`src/rtl/inter_arb_param.sv`:
```
// -----------------------------------------------------------------------------
// inter_arb_param
// Parametrised N-master -> M-slave write interconnect. Each master owns a
// one-entry holding buffer; a single registered output port is shared by all
// slaves and granted by fixed-priority or round-robin arbitration. Packets
// whose slave select is out of range are dropped and flagged.
//
// Ports
//   clk              rising-edge clock
//   rst              synchronous, active-high reset
//   in_valid[i]      master i offers a packet
//   in_ready[i]      master i buffer is empty (0 while rst)
//   data_in          master i packet {sel, addr, value} at [i*PKT_W +: PKT_W]
//   ready_slave[j]   slave j can accept
//   valid_slave[j]   one-hot: packet on addr_out/value_out is for slave j
//   addr_out         address of the granted packet
//   value_out        value of the granted packet
//   grant_id         index of the master being served
//   handshake_slave  one-cycle pulse the cycle after slave j completes a transfer
//   drop_err         one-cycle pulse after a packet with sel >= NUM_SLV is dropped
// -----------------------------------------------------------------------------
module inter_arb_param #(
    parameter int NUM_MST  = 3,
    parameter int NUM_SLV  = 2,
    parameter int ADDR_W   = 3,
    parameter int DATA_W   = 3,
    parameter int ARB_MODE = 0,
    localparam int MST_W   = $clog2(NUM_MST),
    localparam int SEL_W   = $clog2(NUM_SLV),
    localparam int PKT_W   = SEL_W + ADDR_W + DATA_W
) (
    input  logic                     clk,
    input  logic                     rst,
    input  logic [NUM_MST-1:0]       in_valid,
    output logic [NUM_MST-1:0]       in_ready,
    input  logic [NUM_MST*PKT_W-1:0] data_in,
    input  logic [NUM_SLV-1:0]       ready_slave,
    output logic [NUM_SLV-1:0]       valid_slave,
    output logic [ADDR_W-1:0]        addr_out,
    output logic [DATA_W-1:0]        value_out,
    output logic [MST_W-1:0]         grant_id,
    output logic [NUM_SLV-1:0]       handshake_slave,
    output logic                     drop_err
);

    typedef enum logic {ST_IDLE, ST_SEND} state_t;

    state_t             state_q, state_d;
    logic [NUM_MST-1:0] pend_q, pend_d;
    logic [PKT_W-1:0]   buf_q [NUM_MST];
    logic [PKT_W-1:0]   buf_d [NUM_MST];
    logic [NUM_SLV-1:0] valid_slave_q, valid_slave_d;
    logic [ADDR_W-1:0]  addr_q, addr_d;
    logic [DATA_W-1:0]  value_q, value_d;
    logic [MST_W-1:0]   grant_q, grant_d;
    logic [NUM_SLV-1:0] hs_q, hs_d;
    logic               drop_q, drop_d;
    logic [MST_W-1:0]   rr_q, rr_d;

    logic               transfer;
    logic [NUM_MST-1:0] cand;
    logic               win_found;
    logic [MST_W-1:0]   win_idx;
    logic [PKT_W-1:0]   win_pkt;
    logic [SEL_W-1:0]   win_sel;
    logic               win_drop;
    logic               do_grant;

    assign transfer = (state_q == ST_SEND) && (|(valid_slave_q & ready_slave));

    // While a transfer completes, the master just served is still pending
    // this cycle; mask it so the same-edge re-grant goes to someone else.
    always_comb begin
        cand = pend_q;
        if (state_q == ST_SEND) begin
            for (int i = 0; i < NUM_MST; i++) begin
                if (MST_W'(i) == grant_q) cand[i] = 1'b0;
            end
        end
    end

    // Loops run from the far end so the last hit is the winner: lowest index
    // for fixed priority, first index after rr_q (wrapping) for round-robin.
    always_comb begin
        logic [MST_W-1:0] idx;
        int               sum;
        win_found = 1'b0;
        win_idx   = '0;
        idx       = '0;
        sum       = 0;
        if (ARB_MODE == 0) begin
            for (int i = NUM_MST - 1; i >= 0; i--) begin
                if (cand[i]) begin
                    win_found = 1'b1;
                    win_idx   = MST_W'(i);
                end
            end
        end else begin
            for (int k = NUM_MST; k >= 1; k--) begin
                sum = int'(rr_q) + k;
                if (sum >= NUM_MST) sum = sum - NUM_MST;
                idx = MST_W'(sum);
                if (cand[idx]) begin
                    win_found = 1'b1;
                    win_idx   = idx;
                end
            end
        end
    end

    assign win_pkt  = buf_q[win_idx];
    assign win_sel  = win_pkt[PKT_W-1 -: SEL_W];
    assign win_drop = (int'(win_sel) >= NUM_SLV);

    // NOTE: every signal written here gets a default first, so no path can
    // leave one unassigned and infer a latch.
    always_comb begin
        state_d       = state_q;
        pend_d        = pend_q;
        buf_d         = buf_q;
        valid_slave_d = valid_slave_q;
        addr_d        = addr_q;
        value_d       = value_q;
        grant_d       = grant_q;
        hs_d          = '0;
        drop_d        = 1'b0;
        rr_d          = rr_q;
        do_grant      = 1'b0;

        // Capture into empty buffers only; a pending buffer is never overwritten.
        for (int i = 0; i < NUM_MST; i++) begin
            if (in_valid[i] && !pend_q[i]) begin
                pend_d[i] = 1'b1;
                buf_d[i]  = data_in[i*PKT_W +: PKT_W];
            end
        end

        case (state_q)
            ST_IDLE: do_grant = win_found;
            ST_SEND: begin
                if (transfer) begin
                    pend_d[grant_q] = 1'b0;
                    hs_d            = valid_slave_q & ready_slave;
                    valid_slave_d   = '0;
                    addr_d          = '0;
                    value_d         = '0;
                    grant_d         = '0;
                    state_d         = ST_IDLE;
                    do_grant        = win_found;
                end
            end
            default: state_d = ST_IDLE;
        endcase

        // A dropped winner is retired at its grant edge and never reaches the
        // output port; the outputs stay cleared and arbitration resumes.
        if (do_grant) begin
            rr_d = win_idx;
            if (win_drop) begin
                pend_d[win_idx] = 1'b0;
                drop_d          = 1'b1;
                state_d         = ST_IDLE;
            end else begin
                state_d = ST_SEND;
                for (int j = 0; j < NUM_SLV; j++) begin
                    valid_slave_d[j] = (int'(win_sel) == j);
                end
                addr_d  = win_pkt[DATA_W +: ADDR_W];
                value_d = win_pkt[DATA_W-1:0];
                grant_d = win_idx;
            end
        end
    end

    // NOTE: sequential state uses non-blocking assignments so every flop
    // samples the pre-edge value of every other flop.
    always_ff @(posedge clk) begin
        if (rst) begin
            state_q       <= ST_IDLE;
            pend_q        <= '0;
            valid_slave_q <= '0;
            addr_q        <= '0;
            value_q       <= '0;
            grant_q       <= '0;
            hs_q          <= '0;
            drop_q        <= 1'b0;
            rr_q          <= MST_W'(NUM_MST - 1);
        end else begin
            state_q       <= state_d;
            pend_q        <= pend_d;
            valid_slave_q <= valid_slave_d;
            addr_q        <= addr_d;
            value_q       <= value_d;
            grant_q       <= grant_d;
            hs_q          <= hs_d;
            drop_q        <= drop_d;
            rr_q          <= rr_d;
        end
    end

    // NOTE: the packet buffers carry no reset; their contents are only ever
    // read while the matching pend bit is set, and pend is reset.
    always_ff @(posedge clk) begin
        buf_q <= buf_d;
    end

    assign in_ready        = rst ? '0 : ~pend_q;
    assign valid_slave     = valid_slave_q;
    assign addr_out        = addr_q;
    assign value_out       = value_q;
    assign grant_id        = grant_q;
    assign handshake_slave = hs_q;
    assign drop_err        = drop_q;

endmodule

```
`config.mk`:
```
export PLATFORM = asap7
export DESIGN_NAME = inter_arb_param
export DESIGN_NICKNAME = d
export VERILOG_FILES = /design/src/rtl/inter_arb_param.sv
export SDC_FILE = /design/constraint.sdc
export NUM_CORES = 1
export LEC_CHECK = 0
export BUFFER_PORTS_ARGS = -buffer_cell BUFx2_ASAP7_75t_R
export CORE_MARGIN = 3
export CORE_UTILIZATION = 50
export CORNER = TC
export CTS_CLUSTER_SIZE = 16
export DETAILED_ROUTE_END_ITERATION = 8
export PLACE_DENSITY = 0.74
export SYNTH_ARGS = -nofsm -noshare
export SYNTH_HDL_FRONTEND = slang
export SYNTH_SLANG_ARGS = --single-unit
```
`constraint.sdc`:
```
# times in ps, capacitances in fF
create_clock -name clk -period 324 [get_ports clk]
set_input_delay 16.2 -clock clk [delete_from_list [all_inputs] [get_ports clk]]
set_output_delay 16.2 -clock clk [all_outputs]
set_load 1 [all_outputs]
```
==> results.yml, run 1 <==
logic_synthesis:
  ys_warn_count: 1
  synth_compound_area_share_pct: 26.8
  ys.flop_type: "DFFHQNx1"
  ys_seq_area_share_pct: 37.9
  avgSynthCellArea_um2: 0.125
  synth_fp_nets: 255
  yosysTopAreaCell: "DFFHQNx1"
  synth_fa_ha_area_share_pct: 0
  async_reset_ff_share_pct: 0
  synth_xor_area_share_pct: 0
  netlist.area_leader.share_pct: 37.9
  synth_cells: 227
  synth_comb_area_leader: "compound AO/OA/AOI/OAI gates"
  synth-simple-area-share_pct: 25.1
  synth_cell_type_count: 33
  syn_area_um2: 28.5
  synthTopCellsByArea: "DFFHQNx1 (38%), AND3x1 (6.5%), AO21x1 (6.1%), OA21x2 (5.7%), NAND2x1 (5.2%)"
  ys_ff_latch: 37
floorplanning:
  fp.dieH_um: 13.5
  boundaryPins: 44
  dieArea_um2: 183
  die_w_um: 13.5
  core_area_um2: 54.7
  initial_core_util_pct: 52.0
  rows: 27
layout:
  final_util_pct: 66.6
  stdcell_area_um2: 36.4
  mostFrequentLayoutCells: "BUFx2 (98), DFFHQNx1 (37), INVx1 (27)"
  fillers: 315
  n_antenna_cell: 0
  drive_above_1_share_pct: 46.7
  area_delta_synth_final_pct: 27.9
  nets: 342
  mostFrequentLayoutCell: "BUFx2"
route:
  via_per_inst: 6.50
  ant_nets: 0
  vias: 2399
  m2_length_um: 244
  m3_length_um: 284
  drtIter0Drc: 72
  wire_per_inst_um: 1.79
  wirelength_um: 661
  wl_m4_um: 73
  drc: 0
  drtPass1Iterations: 4
sta:
  min_period_over_period_pct: 90.9
  rsz0062_at_grt: "false"
  holdWs_ps: 4.80
  finalMaxSlewViolations: 0
  fin_crit_ps: 295
  tightest_slew_ps: 114
  skew_ps: 6.22
  hold_viol: 0
  relSlewSlack_pct: 64.5
  tns_ps: 0
  max_freq_ghz: 3.39
  setup_viol: 0
pwr:
  combPwrFrac_pct: 35.1
  clock_power_share_pct: 19.0
  pwr-share-seq_pct: 45.9
  switching_share_pct: 34.0
  powerDensity_mw_per_mm2: 10400
  power.total_w: 0.000378
  p_switching_w: 0.000129
  peakVddDrop_mv: 2.23
  p_leak_nw: 29.1
  internal-power_w: 0.000250
cts:
  cts_buffers: 5
  clockBufferDepth: 2
  numClockSinks: 37
  htreeDepth: 2
  cts_setup_buffers: 0
  cts_hold_buffers: 50
  cts_root_buf: "BUFx2"
  cts_tree: "done"
  clock_latency_ps: 56
  cts_resized: 0
  cts.clk_slew.worst_paths_ps: 40
setup_path:
  max_stage_delay_ps: 81
  crit_buf_inv: 0
  cp.arrival_ps: 349
  worstSetupEndpointType: "register"
  r2r_setup_slack_ps: 29
  critical-path-top-delay-family: "compound AO/OA/AOI/OAI gates"
  required_ps: 378
  crit_type: "register to register"
  cp_max_fo: 10
  crit_slowest_cell: "DFFHQNx1"
  crit_path_start_kind: "register"
  crit_chain: "AND2x4 -> AO21x2 -> AO32x1 -> OR3x1 -> AO33x2"
job:
  max_cap_violations: 0
placement:
  io_buffers: 42
  placed_cell_area_um2: 32.1
  hpwl_um: 498
  place_congestion: 0.535
global_routing:
  grt_max_degree: 16
  grt_pass1_vias: 2225
  grt_overflow: 0
  grt_usage_pct: 4.43
  grt_pass1_wl_mm: 1.04
status:
  outcome: "finished, final reports clean"
hold_path:
  hold_class: "input port to register"
[synth_stat cells, types with 2 or more instances]
cell type / instances
AO221x1: 2
AOI21x1: 2
BUFx2: 15
OAI21x1: 3
NAND2x1: 17
OA21x2: 16
OR2x2: 2
OA211x2: 3
AND2x2: 7
AO32x1: 8
INVx1: 27
AO221x2: 5
AND4x1: 7
NOR2x1: 2
BUFx6f: 2
OR3x1: 9
AND3x1: 21
BUFx3: 2
INVx2: 2
AO21x1: 20
DFFHQNx1: 37
NOR3x1: 7
[through the flow]
stage,instances,setup WS [ps]
after floorplan,227,50.2
after global placement,310,40.2
after detailed placement,310,37.4
after CTS,368,32.1
after global routing,369,22.1
final,369,29.4
[worst reg2reg max path: cells and delay by family, from the launching register on]
kind	cells	stage delay (ps)
flip-flops	1	81
AND/OR/NAND/NOR	2	74
AO/OA/AOI/OAI	3	138
[final cells by class]
cell class	instances	area [um2]	area share, %
multi-input combinational	141	14.8	40.6
sequential	37	10.8	29.6
timing repair buffer	99	7.30	20.1
tap	54	1.57	4.32
inverter	29	1.30	3.56
clock buffer	5	0.365	1.00
clock inverter	3	0.262	0.721
tie	1	0.0437	0.120
[state kept, by name, summed over array words and instances, names as in the netlist]
name             count
buf_q               21
addr_out             3
pend_q               3
value_out            3
grant_id             2
handshake_slave      2
valid_slave          2
state_q              1
[kinds of logic after synthesis]
group                  after synthesis
DFF                                 37
other                                1
and+or+nand+nor                     74
buffers and inverters               48
AOI/OAI and AO/OA                   67
[path summary, 6_finish.rpt]
check | startpoint | endpoint | cells after the start
worst max-delay path | grant_id[0] | valid_slave[0] | 5
worst min-delay path | data_in[4] | buf_q[18] | 4
worst max register to register | grant_id[0] | valid_slave[0] | 5
worst min register to register | buf_q[18] | buf_q[18] | 2
[power groups by stage]
stage / clock network, W / registers [W] / logic, W
floorplan: 0 / 0.000178 / 0.000103
global placement: 0 / 0.000180 / 0.000122
detailed placement: 0 / 0.000180 / 0.000122
CTS: 0.0000721 / 0.000174 / 0.000133
global route: 0.0000767 / 0.000175 / 0.000140
finish: 0.0000718 / 0.000174 / 0.000133
[routing by layer]
metal | vias up | share of wire [%] | track usage, %
M1 | 967 | - | -
M2 | 1231 | 37 | 8.91
M3 | 164 | 43 | 7.90
M4 | 37 | 11 | 2.38
M5 | 0 | 8.8 | 2.62
M6 | 0 | 0 | 0
M7 | - | 0 | 0
(Power assumes the default switching activity.)
==> run 2, diff against run 1 <==
==> constraint.sdc (replaced) <==
# times in ps, capacitances in fF
create_clock -name clk -period 360 [get_ports clk]
set_input_delay 18 -clock clk [delete_from_list [all_inputs] [get_ports clk]]
set_output_delay 18 -clock clk [all_outputs]
set_load 1 [all_outputs]
==> results.yml, run 2 (synthesized netlist as in run 1, its figures left out) <==
layout:
  top_register: "buf_q"
  mostFrequentLayoutCells: "BUFx2 (88), DFFHQNx1 (37), INVx1 (27)"
  drive_above_1_share_pct: 44.6
  largest_reg_flops: 21
  final_util_pct: 65.2
  mostFrequentLayoutCell: "BUFx2"
  n_antenna_cell: 0
  nets: 330
  area_delta_synth_final_pct: 25.3
sta:
  relSlewSlack_pct: 64.1
  skew_ps: 5.40
  min_period_over_period_pct: 84.0
  rsz0062_at_grt: "false"
  holdWs_ps: 2.04
  hold_viol: 0
  setup_viol: 0
  max_freq_ghz: 3.31
  finalMaxSlewViolations: 0
  fin_crit_ps: 302
  tightest_slew_ps: 115
  tns_ps: 0
  setup_slack_ps: 57.5
pwr:
  pwr-share-seq_pct: 45.2
  switching_share_pct: 31.2
  power.total_w: 0.000349
  peakVddDrop_mv: 1.92
  clock_power_share_pct: 21.9
  combPwrFrac_pct: 32.9
  p_leak_nw: 28.2
  internal-power_w: 0.000240
  p_switching_w: 0.000109
  powerDensity_mw_per_mm2: 9770
global_routing:
  grt_pass1_vias: 2058
  grt_overflow: 0
  grt_usage_pct: 4.08
  grt_pass1_wl_um: 954
  grt_max_degree: 16
floorplanning:
  initial_core_util_pct: 52.0
  boundaryPins: 44
  rows: 27
  fp.dieH_um: 13.5
  core_area_um2: 54.7
  die_w_um: 13.5
  dieArea_um2: 183
cts:
  cts_resized: 0
  cts_setup_buffers: 0
  htreeDepth: 2
  clockBufferDepth: 2
  clock_latency_ps: 55
  cts_root_buf: "BUFx2"
  cts_tree: "done"
  cts.clk_slew.worst_paths_ps: 34
  numClockSinks: 37
  cts_buffers: 5
route:
  m2_length_um: 238
  drc: 0
  ant_nets: 0
  wire_per_inst_um: 1.76
  via_per_inst: 6.34
  m3_length_um: 273
  drtPass1Iterations: 4
  wirelength_um: 627
  drtIter0Drc: 60
  vias: 2264
  wl_m4_um: 70
placement:
  hpwl_um: 489
  io_buffers: 42
  place_congestion: 0.528
  post-place-ws_ps: 62.2
hold_path:
  hold_class: "input port to register"
setup_path:
  crit_path_start_kind: "register"
  required_ps: 412
  cp.arrival_ps: 354
  crit_type: "register to register"
  worstSetupEndpointType: "register"
  cp_max_fo: 12
job:
  max_cap_violations: 0
status:
  outcome: "finished, final reports clean"
[run 2: cell types whose count changed in the layout (fill, tap and decap cells not counted)]
cell,previous run,this run
BUFx3,6,4
INVx3,2,0
BUFx10,0,1
BUFx2,98,88
BUFx4f,0,2
INVx6,1,0
[run 2: path summary, 6_finish.rpt]
| kind | depth (start not counted) | to | start | slack [ps] |
|---|---|---|---|---|
| worst max register to register | 5 | valid_slave[0] | pend_q[1] | 58 |
| worst min-delay path | 3 | valid_slave[1] | rst | 2 |
| worst max-delay path | 5 | valid_slave[0] | pend_q[1] | 58 |
| worst min register to register | 2 | buf_q[15] | buf_q[15] | 64 |
[run 2: power by group through the flow]
stage	logic [W]	clock network [W]	registers (W)
after floorplan	0.0000929	0	0.000160
after global placement	0.000107	0	0.000163
after detailed placement	0.000107	0	0.000163
after CTS	0.000115	0.0000761	0.000158
after global routing	0.000121	0.0000794	0.000159
final	0.000115	0.0000763	0.000158
[run 2: area by class of cell]
| type | instances | area [um2] |
|---|---|---|
| multi-input cells | 141 | 14.8 |
| fillers | 323 | 19.0 |
| inverters | 29 | 1.30 |
| well taps | 54 | 1.57 |
| repair buffers | 87 | 6.40 |
| flip-flops and latches | 37 | 10.8 |
| tie cells | 1 | 0.0437 |
| clock buffers | 8 | 0.802 |
[run 2: stage by stage]
stage | instance area [um2] | instances
2_1_floorplan | 28.5 | 227
3_3_place_gp | 31.9 | 308
3_5_place_dp | 31.9 | 308
4_1_cts | 35.6 | 356
5_1_grt | 35.7 | 357
6_report | 35.7 | 357
[run 2: routing by layer]
metal,GRT usage [%],vias to the layer above,part of all wire [%]
M7,0,-,0
M6,0,0,0
M5,1.96,0,7.2
M4,2.23,31,11
M3,7.44,125,44
M2,8.37,1165,38
M1,-,943,-
[run 2: critical path, stage by stage (launching register included)]
cell and delay [ps]:
DFFHQNx1 86, AND2x2 52, AND2x2 27, AO32x1 53, OR3x1 41, AO33x2 40
[run 2: timing repair]
item / CTS / global route
hold buffers: 40 / 1
setup endpoints to repair: 0 / 0
hold endpoints to repair: 24 / 1
